$ cat config.mk
export PLATFORM = ihp-sg13g2
export DESIGN_NAME = unidad_deteccion_riesgos
export DESIGN_NICKNAME = d
export VERILOG_FILES = /design/src/rtl/pipe_ctrl_pkg.sv /design/src/rtl/contador_saturado.sv /design/src/rtl/unidad_deteccion_riesgos.sv
export SDC_FILE = /design/constraint.sdc
export NUM_CORES = 1
export LEC_CHECK = 0
export BUFFER_PORTS_ARGS = -buffer_cell sg13g2_buf_2
export CORE_ASPECT_RATIO = 0.8
export CORE_MARGIN = 17
export CORE_UTILIZATION = 40
export CTS_CLUSTER_DIAMETER = 120
export DETAILED_ROUTE_END_ITERATION = 6
export HOLD_SLACK_MARGIN = 0.1
export SETUP_SLACK_MARGIN = 0.02
export SYNTH_ARGS = -nofsm -noshare
export SYNTH_HDL_FRONTEND = slang
export SYNTH_SLANG_ARGS = --single-unit
$ cat constraint.sdc
create_clock -name clk -period 1.6 [get_ports clk]
set_input_delay 0.16 -clock clk [delete_from_list [all_inputs] [get_ports clk]]
set_output_delay 0.16 -clock clk [all_outputs]
set_load 0.01 [all_outputs]
$ cat src/rtl/pipe_ctrl_pkg.sv
// Shared pipeline-control definitions used by the hazard unit and the forwarding unit.
package pipe_ctrl_pkg;

   localparam int unsigned REG_W = 4;

   typedef enum logic {
      RUN,
      WAIT
   } estado_t;

   // Forwarding mux selects, decoded by the EXE-stage forwarding unit
   localparam logic [1:0] FWD_ID  = 2'd0;
   localparam logic [1:0] FWD_MEM = 2'd1;
   localparam logic [1:0] FWD_WB  = 2'd2;

endpackage

$ cat src/rtl/contador_saturado.sv
// Event counter that sticks at all-ones instead of wrapping.
module contador_saturado #(
   parameter int unsigned W = 16
) (
   input  logic         clk,
   input  logic         rst,
   input  logic         inc,
   input  logic         clr,
   output logic [W-1:0] count
);

   logic [W-1:0] count_q;

   always_ff @(posedge clk) begin
      if (rst || clr) begin
         count_q <= '0;
      end else if (inc && (count_q != {W{1'b1}})) begin
         count_q <= count_q + W'(1);
      end
   end

   assign count = count_q;

endmodule

$ cat src/rtl/unidad_deteccion_riesgos.sv
// Hazard detection: load-use stall, taken-branch flush and memory-wait freeze,
// with a wait-timeout monitor and saturating event counters.
module unidad_deteccion_riesgos
   import pipe_ctrl_pkg::*;
#(
   parameter int unsigned CNT_W    = 16,
   parameter int unsigned MAX_WAIT = 64
) (
   input  logic             clk,
   input  logic             rst,
   input  logic [REG_W-1:0] src1_ID,
   input  logic [REG_W-1:0] src2_ID,
   input  logic             use_src2_ID,
   input  logic [REG_W-1:0] st_src_ID,
   input  logic             use_st_ID,
   input  logic [REG_W-1:0] dest_EXE,
   input  logic             MEM_R_EN_EXE,
   input  logic             branch_taken_EXE,
   input  logic             mem_req_MEM,
   input  logic             mem_ready,
   input  logic             cnt_clr,
   output logic             stall_IF,
   output logic             stall_ID,
   output logic             bubble_EXE,
   output logic             flush_IF_ID,
   output logic             flush_ID_EXE,
   output logic             freeze,
   output logic             err_timeout,
   output logic [CNT_W-1:0] cnt_load_stall,
   output logic [CNT_W-1:0] cnt_freeze,
   output logic [CNT_W-1:0] cnt_flush
);

   localparam int unsigned WCW = $clog2(MAX_WAIT + 1);
   localparam logic [WCW-1:0] MAXW = WCW'(MAX_WAIT);

   estado_t        state_q, state_d;
   logic [WCW-1:0] wait_q, wait_d;
   logic           err_q, err_set;
   logic           freeze_w, load_use;

   assign freeze_w = mem_req_MEM && !mem_ready;

   // Register 0 is deliberately not exempt
   assign load_use = MEM_R_EN_EXE && ((src1_ID == dest_EXE)
                     || (use_src2_ID && (src2_ID == dest_EXE))
                     || (use_st_ID && (st_src_ID == dest_EXE)));

   always_ff @(posedge clk) begin
      if (rst) begin
         state_q <= RUN;
         wait_q  <= '0;
         err_q   <= 1'b0;
      end else begin
         state_q <= state_d;
         wait_q  <= wait_d;
         if (cnt_clr) begin
            err_q <= 1'b0;
         end else if (err_set) begin
            err_q <= 1'b1;
         end
      end
   end

   always_comb begin
      state_d = state_q;
      wait_d  = wait_q;
      unique case (state_q)
         RUN: begin
            if (freeze_w) begin
               state_d = WAIT;
               wait_d  = WCW'(1);
            end
         end
         WAIT: begin
            if (!freeze_w) begin
               state_d = RUN;
               wait_d  = '0;
            end else if (wait_q != MAXW) begin
               wait_d = wait_q + WCW'(1);
            end
         end
         default: begin
            state_d = RUN;
            wait_d  = '0;
         end
      endcase
      err_set = freeze_w && (wait_d == MAXW);
   end

   // Freeze outranks branch flush; a branch outranks load-use since it kills ID
   always_comb begin
      stall_IF     = 1'b0;
      stall_ID     = 1'b0;
      bubble_EXE   = 1'b0;
      flush_IF_ID  = 1'b0;
      flush_ID_EXE = 1'b0;
      if (!freeze_w) begin
         if (branch_taken_EXE) begin
            flush_IF_ID  = 1'b1;
            flush_ID_EXE = 1'b1;
         end else if (load_use) begin
            stall_IF   = 1'b1;
            stall_ID   = 1'b1;
            bubble_EXE = 1'b1;
         end
      end
   end

   assign freeze      = freeze_w;
   assign err_timeout = err_q;

   contador_saturado #(.W(CNT_W)) u_cnt_load_stall (
      .clk   (clk),
      .rst   (rst),
      .inc   (bubble_EXE),
      .clr   (cnt_clr),
      .count (cnt_load_stall)
   );

   contador_saturado #(.W(CNT_W)) u_cnt_freeze (
      .clk   (clk),
      .rst   (rst),
      .inc   (freeze_w),
      .clr   (cnt_clr),
      .count (cnt_freeze)
   );

   contador_saturado #(.W(CNT_W)) u_cnt_flush (
      .clk   (clk),
      .rst   (rst),
      .inc   (flush_IF_ID),
      .clr   (cnt_clr),
      .count (cnt_flush)
   );

endmodule

==> results of run 1 <==
[critical path: stages]
cell and delay, ns:
buf_2 0.06, nand2b_2 0.18, inv_4 0.06, nor3_1 0.05, a22oi_1 0.30, buf_8 0.18, nand2_1 0.11, buf_2 0.13
[how the worst max path moves through the flow]
stage | startpoint | end | slack (ns) | cells after the start
6_report | mem_ready | stall_ID | 0.23 | 8
5_1_grt | mem_ready | stall_ID | 0.1 | 8
4_1_cts | mem_ready | stall_ID | 0.22 | 8
3_5_place_dp | mem_ready | u_cnt_load_stall.count[14] | 0.18 | 8
3_3_place_gp | mem_ready | u_cnt_flush.count[14] | 0.21 | 8
2_1_floorplan | u_cnt_load_stall.count[1] | u_cnt_load_stall.count[11] | 0.41 | 6
[where the power goes]
part | switching (W) | internal, W
logic | 0.0000766 | 0.0000468
clock network | 0.000427 | 0.000765
registers | 0.00000607 | 0.00193
total | 0.000510 | 0.00275
[synthesized netlist by cell type, types with 2 or more instances]
cell type	count	area, um^2
a21o_1	2	25.4
a21oi_1	26	236
a221oi_1	6	87.1
a22oi_1	8	86.8
and2_1	21	191
and3_1	3	38.1
and4_1	10	145
buf_1	13	94.3
buf_2	7	63.5
dfrbpq_1	57	2790
inv_1	14	76.2
mux2_1	14	254
nand2_1	18	131
nand2b_1	4	36.3
nand3_1	18	163
nand3b_1	3	38.1
nand4_1	14	152
nor2_1	49	356
nor2b_1	7	63.5
nor3_1	15	136
nor4_1	2	21.8
nor4_2	4	87.1
o21ai_1	16	145
or2_1	2	18.1
or3_1	4	50.8
or4_1	2	29.0
xnor2_1	18	261
xor2_1	13	189
[through the flow]
| step | instance area, um^2 | hold WS (ns) | power [W] | util (%) | std cells |
|---|---|---|---|---|---|
| global placement | 7170 | 0.284 | 0.00208 | 49.5 | 512 |
| finish | 7600 | 0.126 | 0.00326 | 52.5 | 536 |
| detailed placement | 7170 | 0.292 | 0.00208 | 49.5 | 512 |
| floorplan | 6450 | 0.287 | 0.00203 | - | 432 |
| CTS | 7600 | 0.113 | 0.00329 | 52.5 | 536 |
| global route | 7600 | 0.117 | 0.00338 | 52.5 | 536 |
[flip-flops by register name (all words and copies together) (netlist names)]
signal and cells:
u_cnt_flush.count 16, err_timeout 1, wait_q 7, state_q 1
u_cnt_freeze.count 16, u_cnt_load_stall.count 16
[kinds of logic after synthesis]
group / Yosys count / synth area share, %
compound gates: 58 / 9.61
xor+xnor: 31 / 7.45
buf+inv: 36 / 4.29
flops: 57 / 46.2
mux: 14 / 4.20
other cells: 1 / 0.120
simple gates: 179 / 28.1
[routing by layer]
| metal | GRT usage (%) | share of wire (%) | routed length, um |
|---|---|---|---|
| Metal2 | 18.2 | 54 | 6570 |
| Metal3 | 10.9 | 45 | 5470 |
| Metal4 | 0 | 1.9 | 231 |
| Metal5 | 0 | 0.073 | 9 |
[area by class of cell]
| type | instances | area (um^2) |
|---|---|---|
| timing repair buffer | 101 | 894 |
| multi-input combinational | 282 | 2980 |
| inverter | 15 | 87.1 |
| tie | 57 | 414 |
| sequential | 57 | 2790 |
| fill | 855 | 6880 |
| clock buffer | 17 | 392 |
| clock inverter | 7 | 38.1 |
==> run_results.csv, run 1 <==
group,metric,value,unit
timing,setup-tns-final,0,ns
placement,post-place-ws,0.179,ns
timing,slew_headroom,85.5,%
die,core-area,14500,um^2
clock_tree,cts_hold_buf,0,
clock_tree,ctsResizeCount,0,
yosys,yosysSeqAreaShare,46.2,%
worst_hold_path,min-delay-path-class,"primary input to register",
cells_and_area,drive_above_1_share,19.8,%
worst_setup_path,crit_arrival,1.21,ns
die,die_area,24700,um^2
routing,totalWireLength,12.3,mm
die,rows,28,
clock_tree,cts_setup_buffers,0,
global_route,grt_usage,7.06,%
clock_tree,clock-root-buffer,"buf_4",
power,ir_drop,5.22,mV
routing,drt_iter0_markers,193,
timing,slew_violations,0,
global_route,grt_pass1_wl,19.5,mm
worst_setup_path,worst-path-max-fanout,8,
worst_hold_path,worstHoldEndpoint,"u_cnt_flush.count[0]",
worst_setup_path,reg2reg_from,"u_cnt_freeze.count[0]",
timing,drv_fanout,1,
clock_tree,clkTransAtPathRegs,0.03,ns
routing,wire_per_inst,22.9,um
die,die_w,171,um
cells_and_area,final_common_cell,"buf_2",
timing,worst_slew_pin_slew,0.365,ns
placement,routabilityCongestion,0.512,
die,num_io_pins,80,
die,initial_core_util,41.7,%
yosys,ys_types,34,
cells_and_area,synthToLayoutAreaGrowth,25.8,%
yosys,netlist_area,6040,um^2
yosys,yosysWarnings,1,
worst_setup_path,cp-start-kind,"primary input",
clock_tree,clock-sinks,57,
yosys,postSynthCellCount,376,
routing,drt-pass1-iter-count,4,
cells_and_area,final_cell_mix,"80 x buf_2, 57 x dfrbpq_1, 57 x tiehi",
timing,max_freq,729,MHz
timing,setup_viol,0,
clock_tree,cts_tree,"built",
global_route,grt-ovfl-total,0,
clock_tree,cts-htree-levels,4,
placement,dp_hpwl,9.74,mm
global_route,antenna_found_initial,0,
placement,io_buffers,79,
routing,vias_per_cell,5.57,
yosys,yosys_register_bits,57,
worst_setup_path,r2r_slack,0.24,ns
worst_setup_path,r2r_cells,6,
timing,period_minus_slack,1.37,ns
die,dieHeight,144,um
routing,detail-route-antenna-nets,0,
clock_tree,clk_latency,0.33,ns
global_route,grt_max_degree,17,
timing,finalCritPeriodShare,85.8,%
run_status,violations,"max-fanout violations",
worst_hold_path,hold_path.startpoint,"branch_taken_EXE",
die,nWellTaps,0,
timing,rsz0062_at_grt,"false",
timing,finalHoldViolations,0,
clock_tree,cts_made_buffers,17,
power,power_density,428,nW/um^2
run,drv_cap,0,
run_status,status,"finished, violations left",
timing,setup_ws,0.228,ns
worst_hold_path,worstHoldPathCells,5,
yosys,syn_avg_cell_area,16.1,um^2
global_route,grt_pass1_vias,3020,
worst_setup_path,crit_type,"primary input to output pin",
worst_setup_path,end_kind,"output pin",
worst_setup_path,r2r_end,"u_cnt_freeze.count[1]",
timing,fin_skew,0.00290,ns
yosys,synthFlopType,"dfrbpq_1",
clock_tree,clockBufferDepth,2,
cells_and_area,n_antenna_cell,0,
cells_and_area,fin_nets,556,
routing,drc_errors,0,
worst_setup_path,critPathRequiredTime,1.44,ns
routing,via_count,2983,
power,cellLeakagePower,461,nW
Note: power is estimated with default switching activity, not from simulation.
==> run 2: changes to the inputs <==
BUFFER_PORTS_ARGS = -buffer_cell sg13g2_buf_4   (was -buffer_cell sg13g2_buf_2)
==> run 2 against run 1 <==
The flow still finishes with violations (max-fanout violations). Power up 0.81%. Sequential cell count unchanged. First-iteration DRC count up 18%. Non-clock buffer count up 2. Register-to-register slack about the same. Design area up 5.8%. Sequential share of layout area down 2.0 points. Critical path depth unchanged. Clock-buffer cell count unchanged. Hold slack worse by 0.0073 ns. Utilization up 3.1 points. Sequential power about the same. Largest power group unchanged.
==> run_results.csv, run 2 (synthesis results as in run 1) <==
group,metric,value,unit
worst_setup_path,r2r_cells,5,
power,cellLeakagePower,451,nW
power,power.total,0.00328,W
die,rows,28,
clock_tree,cts_made_buffers,17,
timing,slew_headroom,85.8,%
cells_and_area,drive_above_1_share,19.7,%
worst_setup_path,end_kind,"output pin",
clock_tree,clkTransAtPathRegs,0.03,ns
timing,finalHoldViolations,0,
timing,finalHoldWorstSlack,0.118,ns
cells_and_area,synthToLayoutAreaGrowth,33.2,%
clock_tree,cts_hold_buf,0,
placement,io_buffers,79,
clock_tree,clockBufferDepth,2,
worst_setup_path,crit_type,"primary input to output pin",
timing,finalCritPeriodShare,84.7,%
clock_tree,cts-htree-levels,4,
clock_tree,cts_tree,"built",
clock_tree,cts_setup_buffers,0,
cells_and_area,fin_nets,558,
routing,drc_errors,0,
clock_tree,clock-sinks,57,
timing,max_freq,738,MHz
worst_setup_path,reg2reg_from,"u_cnt_freeze.count[0]",
routing,vias_per_cell,5.55,
worst_hold_path,worstHoldPathCells,5,
die,nWellTaps,0,
timing,slew_violations,0,
worst_setup_path,worst_path_largest_cell_delay,0.29,ns
power,ir_drop,9.49,mV
routing,via_count,2984,
global_route,grt_usage,7.21,%
routing,drt_iter0_markers,228,
global_route,grt_pass1_vias,3060,
clock_tree,clock-root-buffer,"buf_4",
die,die_area,24700,um^2
worst_setup_path,cp-start-kind,"primary input",
placement,dp_hpwl,9.79,mm
global_route,antenna_found_initial,0,
global_route,grt_max_degree,17,
global_route,grt_pass1_wl,19.6,mm
die,die_w,171,um
worst_hold_path,min-delay-path-class,"primary input to register",
worst_setup_path,cpMaxStageDelayCell,"a22oi_1",
clock_tree,clk_latency,0.33,ns
worst_setup_path,crit_arrival,1.19,ns
timing,setup_viol,0,
timing,fin_skew,0.00400,ns
worst_setup_path,crit_path_frequent_cell,"buf_4",
cells_and_area,final_common_cell,"buf_4",
die,dieHeight,144,um
routing,wire_per_inst,23.0,um
die,core-area,14500,um^2
timing,drv_fanout,1,
worst_setup_path,path_cells,"buf_4 > nand2b_2 > inv_4 > nor3_1 > a22oi_1 > buf_8 > nand2_1 > buf_4",
global_route,grt-ovfl-total,0,
die,initial_core_util,41.7,%
timing,setup-tns-final,0,ns
power,power_density,408,nW/um^2
timing,period_minus_slack,1.35,ns
worst_hold_path,worstHoldEndpoint,"u_cnt_flush.count[0]",
die,num_io_pins,80,
run_status,violations,"max-fanout violations",
routing,drt-pass1-iter-count,4,
run,drv_cap,0,
worst_setup_path,critPathRequiredTime,1.44,ns
worst_setup_path,r2r_slack,0.25,ns
routing,detail-route-antenna-nets,0,
clock_tree,ctsResizeCount,0,
cells_and_area,n_antenna_cell,0,
routing,totalWireLength,12.4,mm
worst_setup_path,r2r_end,"u_cnt_freeze.count[14]",
run_status,status,"finished, violations left",
worst_hold_path,hold_path.startpoint,"branch_taken_EXE",
placement,routabilityCongestion,0.506,
cells_and_area,final_cell_mix,"80 x buf_4, 57 x dfrbpq_1, 57 x tiehi",
timing,rsz0062_at_grt,"false",
cells_and_area,n_fill_cell,806,
worst_setup_path,worst-path-max-fanout,8,
timing,worst_slew_pin_slew,0.356,ns
## run 2: per-stage QoR
step                      setup WS (ns)  std cells  area [um^2]  util (%)
after floorplan                   0.409        432         6450         -
after global placement            0.222        514         7620      52.6
after detailed placement          0.198        514         7620      52.6
after CTS                         0.236        538         8050      55.6
after global routing             0.0822        538         8050      55.6
final                             0.245        538         8050      55.6
## run 2: final cells by class
cell class	instances	area, um^2	share of cell area [%]
Multi-Input combinational cell	282	2980	37.1
Sequential cell	57	2790	34.7
Timing Repair Buffer	103	1340	16.6
Tie cell	57	414	5.14
Clock buffer	17	392	4.87
Inverter	15	87.1	1.08
Clock inverter	7	38.1	0.474
## run 2: critical path: cells and delay by family
| kind | cells | cell delay [ns] |
|---|---|---|
| AOI/OAI and AO/OA | 1 | 0.29 |
| buffers and inverters | 4 | 0.41 |
| and+or+nand+nor | 3 | 0.33 |
## run 2: how the worst max path moves through the flow
stage,start,to
3_5_place_dp,mem_ready,u_cnt_load_stall.count[14]
5_1_grt,u_cnt_freeze.count[0],u_cnt_freeze.count[15]
6_report,mem_ready,stall_IF
2_1_floorplan,u_cnt_load_stall.count[1],u_cnt_load_stall.count[11]
4_1_cts,u_cnt_freeze.count[0],u_cnt_freeze.count[14]
3_3_place_gp,dest_EXE[1],u_cnt_load_stall.count[6]
## run 2: power by group
part           switching (W)  internal (W)  total, W
Combinational      0.0000770     0.0000639  0.000141
Clock               0.000436      0.000765   0.00120
Sequential        0.00000635       0.00193   0.00194
Total               0.000519       0.00276   0.00328
## run 2: routing by layer
| layer | vias to the layer above | wire length [um] | global-route usage (%) |
|---|---|---|---|
| Metal2 | 1331 | 6870 | 18.3 |
| Metal1 | 1622 | - | - |
| Metal5 | - | 0 | 0 |
| Metal4 | 0 | 96 | 0 |
| Metal3 | 31 | 5410 | 11.4 |
==> run 3: changes to the inputs <==
clock period = 1.2 ns   (was 1.6 ns; I/O delays follow)
==> run 3 against run 2 <==
Hold slack improved by 0.0036 ns. Sequential share of layout area fell by 2.4 points. Critical path type is now register to register. The flow finishes with violations (max-fanout violations, negative setup slack). Clock power rose by 42%. Largest cell class unchanged. Highest routed layer unchanged.
==> run_results.csv, run 3 (synthesis results as in run 1) <==
group,metric,value,unit
worst_setup_path,crit_arrival,1.39,ns
placement,place_area,8030,um^2
worst_setup_path,worst-path-max-fanout,6,
die,dieHeight,144,um
timing,period_minus_slack,1.20,ns
die,num_io_pins,80,
global_route,grt_max_degree,17,
cells_and_area,drive_above_1_share,22.8,%
clock_tree,clock-root-buffer,"buf_4",
worst_setup_path,end_kind,"register",
timing,fin_skew,0.0170,ns
cells_and_area,fin_area,8700,um^2
global_route,grt_pass1_wl,21.2,mm
cells_and_area,final_util,60.1,%
global_route,grt_pass1_vias,3367,
timing,setup_ws,-0.000314,ns
placement,routabilityCongestion,0.512,
placement,dp_hpwl,10.6,mm
routing,metal2_length,7.33,mm
cells_and_area,final_common_cell,"buf_4",
worst_setup_path,critPathRequiredTime,1.39,ns
timing,worst_slew_pin_slew,0.304,ns
routing,detail-route-antenna-nets,0,
routing,vias_per_cell,5.33,
die,rows,28,
clock_tree,clk_latency,0.34,ns
power,ir_drop,4.53,mV
cells_and_area,multi_input_area,3010,um^2
global_route,grt-ovfl-total,0,
run_status,violations,"max-fanout violations, negative setup slack",
routing,drc_errors,0,
power,cellLeakagePower,416,nW
clock_tree,cts-htree-levels,4,
routing,drt-pass1-iter-count,4,
placement,io_buffers,79,
run,drv_cap,0,
timing,finalHoldViolations,0,
clock_tree,cts_tree,"built",
global_route,grt_usage,7.54,%
worst_setup_path,cp-start-kind,"register",
die,initial_core_util,41.7,%
timing,finalCritPeriodShare,100,%
clock_tree,clock-sinks,57,
cells_and_area,ff_latch_area,2810,um^2
worst_hold_path,min-delay-path-class,"primary input to register",
timing,rsz0062_at_grt,"true",
die,die_w,171,um
cells_and_area,fin_nets,621,
routing,wire_per_inst,22.2,um
run_status,status,"finished, violations left",
timing,slew_headroom,87.9,%
power,power_density,517,nW/um^2
routing,via_count,3245,
worst_setup_path,crit_type,"register to register",
timing,slew_violations,0,
clock_tree,clockBufferDepth,2,
cells_and_area,synthToLayoutAreaGrowth,43.9,%
routing,totalWireLength,13.5,mm
clock_tree,cts_made_buffers,17,
die,nWellTaps,0,
die,core-area,14500,um^2
timing,drv_fanout,1,
die,die_area,24700,um^2
cells_and_area,n_fill_cell,787,
timing,setup-tns-final,-0.000314,ns
routing,route.metal3.wl,5.89,mm
global_route,antenna_found_initial,0,
cells_and_area,final_cell_mix,"82 x buf_4, 76 x buf_1, 57 x tiehi",
cells_and_area,n_antenna_cell,0,
clock_tree,clkTransAtPathRegs,0.03,ns
routing,drt_iter0_markers,276,
routing,wl_metal4,278,um
timing,setup_viol,1,
timing,max_freq,833,MHz
[run 3: cell type report]
| type | instances | share of cell area (%) |
|---|---|---|
| clock buffer | 25 | 5.17 |
| clock inverter | 7 | 0.438 |
| inverter | 15 | 1.00 |
| multi-input combinational | 282 | 34.6 |
| sequential | 57 | 32.3 |
| tie | 57 | 4.76 |
| timing repair buffer | 166 | 21.7 |
[run 3: critical path: stages (launching register included)]
cell and delay [ns]:
dfrbpq_1 0.19, buf_1 0.08, and4_1 0.18, nand4_1 0.13
o21ai_1 0.19, buf_2 0.15, o21ai_1 0.07, a21oi_1 0.08
[run 3: layer usage]
layer	up-vias	global-route usage (%)	share of wire [%]
Metal2	1425	18.9	54
Metal3	61	12.1	44
Metal4	0	0	2.1
Metal5	-	0	0
Metal1	1759	-	-
[run 3: power by group]
part | internal, W | switching [W]
Combinational | 0.0000957 | 0.000110
Clock | 0.00109 | 0.000605
Sequential | 0.00258 | 0.00000536
Total | 0.00377 | 0.000721
[run 3: worst paths after layout]
| kind | slack, ns | depth (start not counted) | start | end |
|---|---|---|---|---|
| max | -0.0003 | 7 | u_cnt_freeze.count[2] | u_cnt_freeze.count[3] |
| min | 0.12 | 4 | branch_taken_EXE | u_cnt_flush.count[2] |
| max reg2reg | -0.0003 | 7 | u_cnt_freeze.count[2] | u_cnt_freeze.count[3] |
| min reg2reg | 0.32 | 2 | err_timeout | err_timeout |
[run 3: timing repair]
action / 4_1_cts / 5_1_grt
setup buffers: 1 / 12
gates resized for setup: 3 / 19
endpoints found under the hold margin: 2 / 0
endpoints found under the setup margin: 7 / 40
hold buffers: 1 / 0
pin swaps: 3 / 19
[run 3: metrics by stage]
step | hold slack, ns | power, W | cells | setup slack [ns]
final | 0.122 | 0.00449 | 609 | -0.000314
after global routing | 0.115 | 0.00463 | 609 | -0.112
after CTS | 0.102 | 0.00452 | 597 | 0.0149
after detailed placement | 0.306 | 0.00281 | 563 | -0.0613
after global placement | 0.286 | 0.00281 | 563 | -0.0255
after floorplan | 0.287 | 0.00270 | 432 | 0.0295
